===== src/rtl/mig_tree_pipe.sv =====
// Pipelined majority-inverter tree evaluator: 3^LEVELS complemented leaves reduced by
// MAJ3 gates, one registered tree level per stage, valid/ready flow control, result statistics.
module mig_tree_pipe #(
    parameter  int LEVELS = 3,
    parameter  int CNT_W  = 16,
    localparam int N      = 3 ** LEVELS
) (
    input  logic             clk,
    input  logic             rst,
    input  logic             in_valid,
    output logic             in_ready,
    input  logic [N-1:0]     in_leaves,
    input  logic [N-1:0]     inv_mask,
    input  logic             cnt_clear,
    output logic             out_valid,
    input  logic             out_ready,
    output logic             out_bit,
    output logic [CNT_W-1:0] result_count,
    output logic [CNT_W-1:0] ones_count
);

    // Registered nodes of levels 1..LEVELS, stored level by level; the root is the top bit.
    localparam int TOT = (N - 1) / 2;
    localparam int ALL = N + TOT;

    function automatic int pow3(input int e);
        int r;
        r = 1;
        for (int i = 0; i < e; i++) r = r * 3;
        return r;
    endfunction

    // Offset of level k inside {node_q, leaf_x}, leaves being level 0.
    function automatic int lvl_off(input int k);
        int o;
        o = 0;
        for (int i = 0; i < k; i++) o = o + pow3(LEVELS - i);
        return o;
    endfunction

    function automatic logic maj3(input logic a, input logic b, input logic c);
        return (a & b) | (a & c) | (b & c);
    endfunction

    logic [N-1:0]      leaf_x;
    logic [ALL-1:0]    nodes;
    logic [TOT-1:0]    node_q, node_d;
    logic [LEVELS:1]   valid_q, valid_d;
    logic [LEVELS:0]   valid_in;
    logic [LEVELS:1]   ready;
    logic [CNT_W-1:0]  result_q, result_d;
    logic [CNT_W-1:0]  ones_q, ones_d;
    logic              out_hs;

    assign leaf_x   = in_leaves ^ inv_mask;
    assign nodes    = {node_q, leaf_x};
    assign valid_in = {valid_q, in_valid};

    // A stage can take new data when empty or when its occupant moves on this cycle.
    always_comb begin : ready_chain
        logic r;
        // NOTE: every always_comb output gets a default first so no path leaves it unassigned (no latch).
        ready = '0;
        // NOTE: blocking assignments here make r ripple from the output back to stage 1 within one evaluation.
        r = out_ready;
        for (int k = LEVELS; k >= 1; k--) begin
            r        = ~valid_q[k] | r;
            ready[k] = r;
        end
    end

    always_comb begin
        valid_d = valid_q;
        node_d  = node_q;
        for (int k = 1; k <= LEVELS; k++) begin
            if (ready[k]) begin
                valid_d[k] = valid_in[k-1];
            end
            // Data only moves with a valid token, so idle leaf inputs never reach the tree.
            if (ready[k] && valid_in[k-1]) begin
                for (int j = 0; j < pow3(LEVELS - k); j++) begin
                    node_d[lvl_off(k) - N + j] = maj3(nodes[lvl_off(k-1) + 3*j],
                                                      nodes[lvl_off(k-1) + 3*j + 1],
                                                      nodes[lvl_off(k-1) + 3*j + 2]);
                end
            end
        end
    end

    assign out_hs = valid_q[LEVELS] & out_ready;

    always_comb begin
        result_d = result_q;
        ones_d   = ones_q;
        if (cnt_clear) begin
            result_d = '0;
            ones_d   = '0;
        end else if (out_hs) begin
            result_d = result_q + CNT_W'(1);
            ones_d   = ones_q + CNT_W'(node_q[TOT-1]);
        end
    end

    always_ff @(posedge clk or posedge rst) begin
        if (rst) begin
            valid_q  <= '0;
            // NOTE: the node registers are reset too, so out_bit reads a defined 0 before the first result.
            node_q   <= '0;
            result_q <= '0;
            ones_q   <= '0;
        end else begin
            // NOTE: non-blocking assignments so every stage samples the pre-edge values of its neighbours.
            valid_q  <= valid_d;
            node_q   <= node_d;
            result_q <= result_d;
            ones_q   <= ones_d;
        end
    end

    assign in_ready     = ready[1];
    assign out_valid    = valid_q[LEVELS];
    assign out_bit      = node_q[TOT-1];
    assign result_count = result_q;
    assign ones_count   = ones_q;

endmodule


===== config.mk =====
export PLATFORM = ihp-sg13g2
export DESIGN_NAME = mig_tree_pipe
export DESIGN_NICKNAME = d
export VERILOG_FILES = /design/src/rtl/mig_tree_pipe.sv
export SDC_FILE = /design/constraint.sdc
export NUM_CORES = 1
export LEC_CHECK = 0
export BUFFER_PORTS_ARGS = -buffer_cell sg13g2_buf_2
export CELL_PAD_IN_SITES_DETAIL_PLACEMENT = 0
export CELL_PAD_IN_SITES_GLOBAL_PLACEMENT = 1
export CORE_MARGIN = 25
export CORE_UTILIZATION = 43
export DETAILED_ROUTE_END_ITERATION = 8
export PLACE_DENSITY = 0.84
export SYNTH_ARGS = -nofsm -noshare
export SYNTH_HDL_FRONTEND = slang
export SYNTH_SLANG_ARGS = --single-unit

===== constraint.sdc =====
create_clock -name clk -period 2.19 [get_ports clk]
set_input_delay 0.219 -clock clk [delete_from_list [all_inputs] [get_ports clk]]
set_output_delay 0.219 -clock clk [all_outputs]
set_load 0.03 [all_outputs]

==> run summary, run 1 <==
Outcome -> finished clean
Vias -> 2,148
Area grow syn2layout -> 21.5%
Setup TNS -> 0 ns
Peak VDD IR -> 4.36 mV
Skew-Pair Late Insertion Delay -> 0.23 ns
Mapped Area -> 0.00468 sq mm
Share of cells above drive strength 1 -> 27.2%
Top-area cell type share of the netlist area -> 50.3%
Yosys Warn Count -> 1
Via/cell ratio -> 5.67
Vias in the first global route -> 2,314
Largest net degree at the start of global routing -> 9
Initial DRC Count -> 94
Grt ovf -> 0
Post-cts sizing count -> 0
Fin. max-slew vios -> 0
Max-fanout violation count -> 0
Cell row count -> 27
DP Cell Count -> 370
Die H -> 154 um
Register area -> 0.00235 sq mm
Initial antenna violation count -> 0
Die width -> 154 um
Cell taking the most area after synthesis -> dfrbpq_1
First-pass GRT wire length -> 14,600 um
Fin crit share -> 62.3%
Synth Register Bits -> 48
CP Data Required Time -> 2.29 ns
Remaining DRCs -> 0
Startpoint Class -> register
Clock Tree Root -> buf_4
Pwr Density -> 321 mW/mm^2
Final Total Pwr -> 1.83 mW
Hold crit path type -> in -> reg
Final clock skew -> 0.00267 ns
Seq/Total Area, Yosys -> 50.3%
Starting Density -> 44.2%
WL per Instance -> 24.7 um
Max Cap Viol -> 0
Setup crit end kind -> register
IO Pins -> 94
Crit Path Class -> reg -> reg
Largest cells by area after synthesis -> dfrbpq_1, xor2_1, nor2_1
CP max-delay cell -> nand4_1
Clock Sinks -> 48
Max-slew headroom -> 85.6%
CTS tree -> done
Critical Path Fanout Max -> 7
Sw frac -> 17.0%
LEAKAGE -> 334 nW
Mapped Nets -> 328
Final #Nets -> 440
Worst path max stage delay -> 0.35 ns
Routed Antenna Nets -> 0
RePlAce Congestion -> 0.563
Die area -> 0.0238 sq mm
Fill cell count -> 602
Worst-Margin Slew -> 0.360 ns
Psw -> 0.310 mW
Syn Area/Cell -> 17.4 sq um
GR Util All Layers -> 5.42%
I/O Buffers -> 93
Gate Count Post-Synth -> 269
Tap cells -> 0
Post-CTS Setup Repair Bufs -> 0
Sequential share of power -> 71.0%
Number of hold violations in the final report -> 0
Worst path cell trace -> buf_1, and4_1, nand4_1, or3_1, a21oi_1
Deepest clock path buffer count -> 2
Total Routed Length -> 9360 um
H-Tree Depth -> 3
CTS Buf Count -> 9
P_int -> 1.52 mW
Final Setup Violations -> 0
Critical Path AT -> 1.46 ns
Clk slew on worst S/H paths -> 0.04 ns
First-pass detailed-route iteration total -> 4
Max Fclk -> 734 MHz
Post-DP HPWL -> 7680 um
Post-layout min period -> 1.36 ns
Power share of the combinational group -> 11.0%
CP bufs+invs -> 1
Post-CTS Hold Buffers -> 0
Netlist cell types -> 26
CP delay by family, top -> simple AND/OR/NAND/NOR gates
Clock network power share -> 17.9%
RSZ-0062 raised after global routing -> no
# diodes -> 0
Multi-input logic area -> 0.00219 sq mm
Core area -> 0.0106 sq mm
Non-Filler Instances -> 379
## final cells by class
cell class / instances / area share (%)
multi-input combinational: 204 / 38.5
sequential: 48 / 41.4
inverter: 7 / 0.670
timing repair buffer: 111 / 17.1
clock buffer: 9 / 2.30
## state kept, by name, summed over array words and instances, names as in the netlist
register / cells
ones_count: 16
result_count: 16
node_q: 13
valid_q: 3
## per-stage QoR
| stage | cell area, sq um | hold slack, ns | worst slack (ns) | util [%] |
|---|---|---|---|---|
| 3_3_place_gp | 5550 | 0.280 | 0.802 | 52.5 |
| 2_1_floorplan | 4680 | 0.273 | 0.924 | - |
| 5_1_grt | 5680 | 0.150 | 0.725 | 53.7 |
| 3_5_place_dp | 5550 | 0.294 | 0.766 | 52.5 |
| 4_1_cts | 5680 | 0.145 | 0.840 | 53.7 |
| 6_report | 5680 | 0.154 | 0.827 | 53.7 |
## power by group through the flow
| stage | logic (mW) | registers [mW] | clock network [mW] |
|---|---|---|---|
| after floorplan | 0.115 | 1.32 | 0 |
| after CTS | 0.204 | 1.30 | 0.341 |
| after detailed placement | 0.203 | 1.31 | 0 |
| after global placement | 0.199 | 1.31 | 0 |
| after global routing | 0.227 | 1.30 | 0.377 |
| final | 0.201 | 1.30 | 0.328 |
## worst paths after layout
check	end	cells after the start	slack (ns)	startpoint
max in group asynchronous	result_count[4]	4	1.31	rst
worst max register to register	result_count[7]	5	0.83	valid_q[3]
worst min-delay path	valid_q[1]	2	0.15	in_valid
worst max-delay path	result_count[7]	5	0.83	valid_q[3]
min in group asynchronous	node_q[0]	2	0.34	rst
worst min register to register	valid_q[2]	1	0.30	valid_q[1]
## cell usage after synthesis
cell,number
buf_8,1
or3_1,5
nor4_2,1
buf_4,1
nand3b_1,1
nand2_1,21
xor2_1,35
or2_1,2
nor2b_1,3
xnor2_1,16
o21ai_1,15
mux2_1,3
nand3_1,8
a21o_1,13
buf_2,1
nand4_1,10
nand2b_1,4
nor3_1,6
dfrbpq_1,48
and4_1,2
a21oi_1,18
buf_1,7
nor4_1,8
nor2_1,32
or4_1,1
inv_1,7
## layout by cell type (no fill, tap or decap), drive strengths merged
| master | netlist | routed |
|---|---|---|
| nor4 | 9 | 9 |
| and4 | 2 | 2 |
| nor3 | 6 | 6 |
| or3 | 5 | 5 |
| inv | 7 | 7 |
| a21oi | 18 | 18 |
| nor2 | 32 | 32 |
| a21o | 13 | 13 |
| nand2 | 21 | 21 |
| nand2b | 4 | 4 |
| or2 | 2 | 2 |
| nand3 | 8 | 8 |
| nand4 | 10 | 10 |
| or4 | 1 | 1 |
| nand3b | 1 | 1 |
| mux2 | 3 | 3 |
| o21ai | 15 | 15 |
| xor2 | 35 | 35 |
| buf | 10 | 120 |
| nor2b | 3 | 3 |
| dfrbpq | 48 | 48 |
| xnor2 | 16 | 16 |
## cells by family after synthesis
kind of cell              after synthesis  share of synthesized area (%)
buffers and inverters                  17                           2.91
and+or+nand+nor                       104                           19.9
muxes                                   3                           1.16
xor gates and xnor gates               51                           15.8
AOI/OAI and AO/OA                      46                           9.93
DFF                                    48                           50.3
## metal layers
layer | GRT usage, % | vias up | routed length [um]
Metal5 | 0 | - | 0
Metal4 | 0 | 0 | 78
Metal2 | 13.0 | 949 | 4820
Metal3 | 9.14 | 16 | 4460
Metal1 | - | 1183 | -
No activity file was read; power rests on OpenSTA's default activity.
==> run 2, diff against run 1 <==
--- a/config.mk
+++ b/config.mk
@@ -9,9 +9,9 @@
 export CELL_PAD_IN_SITES_DETAIL_PLACEMENT = 0
 export CELL_PAD_IN_SITES_GLOBAL_PLACEMENT = 1
 export CORE_MARGIN = 25
-export CORE_UTILIZATION = 43
+export CORE_UTILIZATION = 36
 export DETAILED_ROUTE_END_ITERATION = 8
-export PLACE_DENSITY = 0.84
+export PLACE_DENSITY = 0.75
 export SYNTH_ARGS = -nofsm -noshare
 export SYNTH_HDL_FRONTEND = slang
 export SYNTH_SLANG_ARGS = --single-unit
==> constraint.sdc (replaced) <==
create_clock -name clk -period 1.1 [get_ports clk]
set_input_delay 0.11 -clock clk [delete_from_list [all_inputs] [get_ports clk]]
set_output_delay 0.11 -clock clk [all_outputs]
set_load 0.03 [all_outputs]
==> run summary, run 2 (same netlist as run 1, synthesis figures left out) <==
Max Cap Viol -> 0
Max Fclk -> 924 MHz
Worst reg2reg path startpoint -> ones_count[6]
Post-DP HPWL -> 8160 um
CTS tree -> done
Worst Setup EP -> ones_count[10]
Clk slew on worst S/H paths -> 0.05 ns
Critical Path Fanout Max -> 5
Routed wl Metal4 -> 41 um
Via/cell ratio -> 5.29
H-Tree Depth -> 3
Pwr Density -> 610 mW/mm^2
Fin. max-slew vios -> 0
Final clock skew -> 0.00454 ns
Post-CTS Hold Buffers -> 0
Hold crit path type -> in -> reg
FF-to-FF End -> ones_count[10]
Vias in the first global route -> 2,348
IO Pins -> 94
Total Routed Length -> 10,200 um
WL per Instance -> 23.7 um
Die H -> 164 um
Hold Slack -> 0.0464 ns
DRT Metal2 WL -> 5350 um
Critical Path AT -> 1.19 ns
Fin crit share -> 98.4%
DP Area -> 0.00583 sq mm
Pre-CTS setup slack -> -0.00481 ns
R2R Setup Slk -> 0.02 ns
Post-route design area -> 0.00619 sq mm
Initial DRC Count -> 69
First-pass GRT wire length -> 15,100 um
Final design utilization -> 49.9%
Final WS setup -> 0.0181 ns
Remaining DRCs -> 0
Tap cells -> 0
Core area -> 0.0124 sq mm
Clock Sinks -> 48
Worst R2R Path Depth -> 6
Grt ovf -> 0
Cell row count -> 29
Number of hold violations in the final report -> 0
GR Util All Layers -> 5.05%
Routed wl Metal3 -> 4800 um
Setup TNS -> 0 ns
Multi-input logic area -> 0.00223 sq mm
Clock Tree Root -> buf_4
Setup crit end kind -> register
Starting Density -> 37.7%
Die width -> 164 um
Vias -> 2,278
Worst-Margin Slew -> 0.228 ns
Commonest cells after routing, fill and taps aside -> buf_2, buf_1, dfrbpq_1
Worst Setup SP -> ones_count[6]
First-pass detailed-route iteration total -> 4
Post-layout min period -> 1.08 ns
CP Data Required Time -> 1.21 ns
CTS Buf Count -> 9
I/O Buffers -> 93
Startpoint Class -> register
Die area -> 0.0269 sq mm
# diodes -> 0
RSZ-0062 raised after global routing -> yes
RePlAce Congestion -> 0.555
Register area -> 0.00236 sq mm
Max-fanout violation count -> 0
Outcome -> finished clean
Final #Nets -> 485
Commonest non-fill, non-tap cell in the layout -> buf_2
Final Setup Violations -> 0
Share of cells above drive strength 1 -> 30.2%
Largest net degree at the start of global routing -> 9
Fill cell count -> 738
Deepest clock path buffer count -> 2
Initial antenna violation count -> 0
Peak VDD IR -> 6.76 mV
Area grow syn2layout -> 32.4%
LEAKAGE -> 418 nW
Skew-Pair Late Insertion Delay -> 0.23 ns
Crit Path Class -> reg -> reg
Routed Antenna Nets -> 0
Max-slew headroom -> 90.9%
-- run 2: per-stage QoR --
step                      total power, mW  cells
after floorplan                      2.85    269
after global placement               3.03    402
after detailed placement             3.04    402
after CTS                            3.80    418
after global routing                 3.94    431
final                                3.78    431
-- run 2: what timing repair did --
item	in CTS	in global routing
pin swaps	2	9
setup endpoints to repair	4	24
gates cloned	0	0
gates resized for setup	2	13
setup buffers	0	13
-- run 2: how the worst min path moves through the flow --
stage,endpoint,from,depth (start not counted)
after global placement,valid_q[2],valid_q[1],1
after detailed placement,valid_q[2],valid_q[1],1
after CTS,result_count[4],cnt_clear,2
final,valid_q[1],in_valid,2
after global routing,result_count[4],cnt_clear,2
after floorplan,valid_q[1],in_valid,1
-- run 2: routing by layer --
layer | share of wire [%] | global-route usage, %
Metal5 | 0 | 0
Metal4 | 0.40 | 0
Metal3 | 47 | 8.56
Metal2 | 52 | 12.0
-- run 2: worst max-delay path, cell delays in order (launching register included) --
cell,delay [ns]
dfrbpq_1,0.19
buf_1,0.15
nand3_1,0.20
buf_1,0.14
nor4_2,0.13
xnor2_1,0.11
nor2_1,0.04
-- run 2: layout make-up --
class	instances	area share (%)
clock buffers	16	2.93
multi-input cells	204	36.0
flip-flops and latches	48	38.2
repair buffers	156	22.3
inverters	7	0.645
-- run 2: power by group --
part	switching, mW	total (mW)	internal (mW)
Clock	0.379	0.752	0.372
Sequential	0.0567	2.58	2.52
Combinational	0.221	0.448	0.227
Total	0.657	3.78	3.12
==> run 3, diff against run 2 <==
==> config.mk (replaced) <==
export PLATFORM = ihp-sg13g2
export DESIGN_NAME = mig_tree_pipe
export DESIGN_NICKNAME = d
export VERILOG_FILES = /design/src/rtl/mig_tree_pipe.sv
export SDC_FILE = /design/constraint.sdc
export NUM_CORES = 1
export LEC_CHECK = 0
export CELL_PAD_IN_SITES_DETAIL_PLACEMENT = 0
export CELL_PAD_IN_SITES_GLOBAL_PLACEMENT = 1
export CORE_MARGIN = 25
export CORE_UTILIZATION = 44
export DETAILED_ROUTE_END_ITERATION = 8
export DONT_BUFFER_PORTS = 1
export PLACE_DENSITY = 0.76
export SYNTH_ARGS = -nofsm -noshare
export SYNTH_HDL_FRONTEND = slang
export SYNTH_SLANG_ARGS = --single-unit
==> run summary, run 3 (same netlist as run 1, synthesis figures left out) <==
Die area -> 0.0234 sq mm
Hold Path Cell Cnt -> 1
WL per Instance -> 27.7 um
First-pass GRT wire length -> 13,800 um
Crit Path Class -> reg -> reg
Vias -> 1,958
Non-Filler Instances -> 332
LEAKAGE -> 318 nW
Worst R2R Path Depth -> 5
IO Pins -> 94
Worst reg2reg path startpoint -> valid_q[3]
Worst Hold End -> result_count[11]
Hold wc startpoint -> cnt_clear
Grt ovf -> 0
Initial antenna violation count -> 0
Routed Antenna Nets -> 0
FF-to-FF End -> ones_count[15]
Clock Tree Root -> buf_4
Max Fclk -> 963 MHz
Setup crit end kind -> register
Max-slew headroom -> 90.7%
# diodes -> 0
Failing checks -> hold timing
Core area -> 0.0100 sq mm
DP Area -> 0.00499 sq mm
H-Tree Depth -> 3
Fin. max-slew vios -> 0
Fin crit share -> 94.4%
Via/cell ratio -> 5.90
Fill cell count -> 581
Hold Slack -> -0.0695 ns
DP Cell Count -> 310
Startpoint Class -> register
Final Setup Violations -> 0
Die H -> 153 um
Outcome -> finished with violations
Commonest non-fill, non-tap cell in the layout -> buf_1
Max-fanout violation count -> 0
Post-CTS Hold Buffers -> 1
Area grow syn2layout -> 12.9%
Pre-CTS setup slack -> 0.0360 ns
Clk slew on worst S/H paths -> 0.05 ns
CTS tree -> done
Cell row count -> 26
Share of cells above drive strength 1 -> 10.8%
Largest net degree at the start of global routing -> 36
Critical Path Fanout Max -> 7
Skew-Pair Late Insertion Delay -> 0.23 ns
RePlAce Congestion -> 0.542
Final WS setup -> 0.0616 ns
Post-route design area -> 0.00528 sq mm
CP Data Required Time -> 1.22 ns
Final design utilization -> 52.6%
Clock Sinks -> 48
Final #Nets -> 386
R2R Setup Slk -> 0.06 ns
Deepest clock path buffer count -> 2
Total Routed Length -> 9210 um
Starting Density -> 46.6%
CP max-delay cell -> dfrbpq_2
Worst path max stage delay -> 0.22 ns
GR Util All Layers -> 5.34%
Initial DRC Count -> 96
RSZ-0062 raised after global routing -> yes
Worst Setup SP -> valid_q[3]
Number of hold violations in the final report -> 29
Final clock skew -> 0.00256 ns
Post-DP HPWL -> 7340 um
Remaining DRCs -> 0
Die width -> 153 um
Pwr Density -> 692 mW/mm^2
Peak VDD IR -> 11.0 mV
Worst path cell trace -> nand4_1, buf_2, nor4_2, nand3_1, mux2_1
Post-layout min period -> 1.04 ns
Worst-Margin Slew -> 0.234 ns
Critical Path AT -> 1.16 ns
Tap cells -> 0
Vias in the first global route -> 2,070
Hold crit path type -> in -> reg
CTS Buf Count -> 9
Commonest cells after routing, fill and taps aside -> buf_1, dfrbpq_1, xor2_1
Max Cap Viol -> 0
First-pass detailed-route iteration total -> 4
Final Total Pwr -> 3.65 mW
I/O Buffers -> 0
==> run 3: layout make-up <==
type                            instances  area [sq um]  share of cell area [%]
Clock buffer                           16           181                    3.44
Inverter                                7          39.9                   0.756
Multi-Input combinational cell        204          2230                    42.3
Sequential cell                        48          2360                    44.7
Timing Repair Buffer                   57           464                    8.79
==> run 3: stage by stage <==
stage | hold WS [ns] | TNS, ns
floorplan | 0.207 | -0.0391
global placement | 0.188 | 0
detailed placement | 0.183 | 0
CTS | -0.0693 | 0
global route | -0.0909 | -0.0419
finish | -0.0695 | 0
==> run 3: worst max-delay path: cells and delay by family, from the launching register on <==
family	cells	cell delay [ns]
AND/OR/NAND/NOR	3	0.41
multiplexers	1	0.15
buffers and inverters	1	0.14
flip-flops	1	0.22
==> run 3: how the worst max path moves through the flow <==
stage,to,slack [ns]
2_1_floorplan,result_count[12],-0.03
3_3_place_gp,result_count[7],0.06
3_5_place_dp,result_count[7],0.04
4_1_cts,result_count[12],0.01
5_1_grt,ones_count[15],-0.03
6_report,ones_count[15],0.06
==> run 3: repair_timing <==
action | 4_1_cts | 5_1_grt
gates resized for setup | 0 | 10
endpoints found under the setup margin | 0 | 15
setup buffers | 0 | 5
hold endpoints to repair | 30 | 29
==> run 3: report_power, final <==
part	internal (mW)	switching [mW]	total [mW]
Clock	0.372	0.385	0.757
Sequential	2.52	0.0567	2.58
Combinational	0.150	0.171	0.321
==> run 3: metal layers <==
metal / track usage [%] / vias to the layer above / routed length (um)
Metal5: 0 / - / 0
Metal1: - / 1082 / -
Metal2: 12.7 / 862 / 4840
Metal4: 0 / 0 / 55
Metal3: 9.03 / 14 / 4320
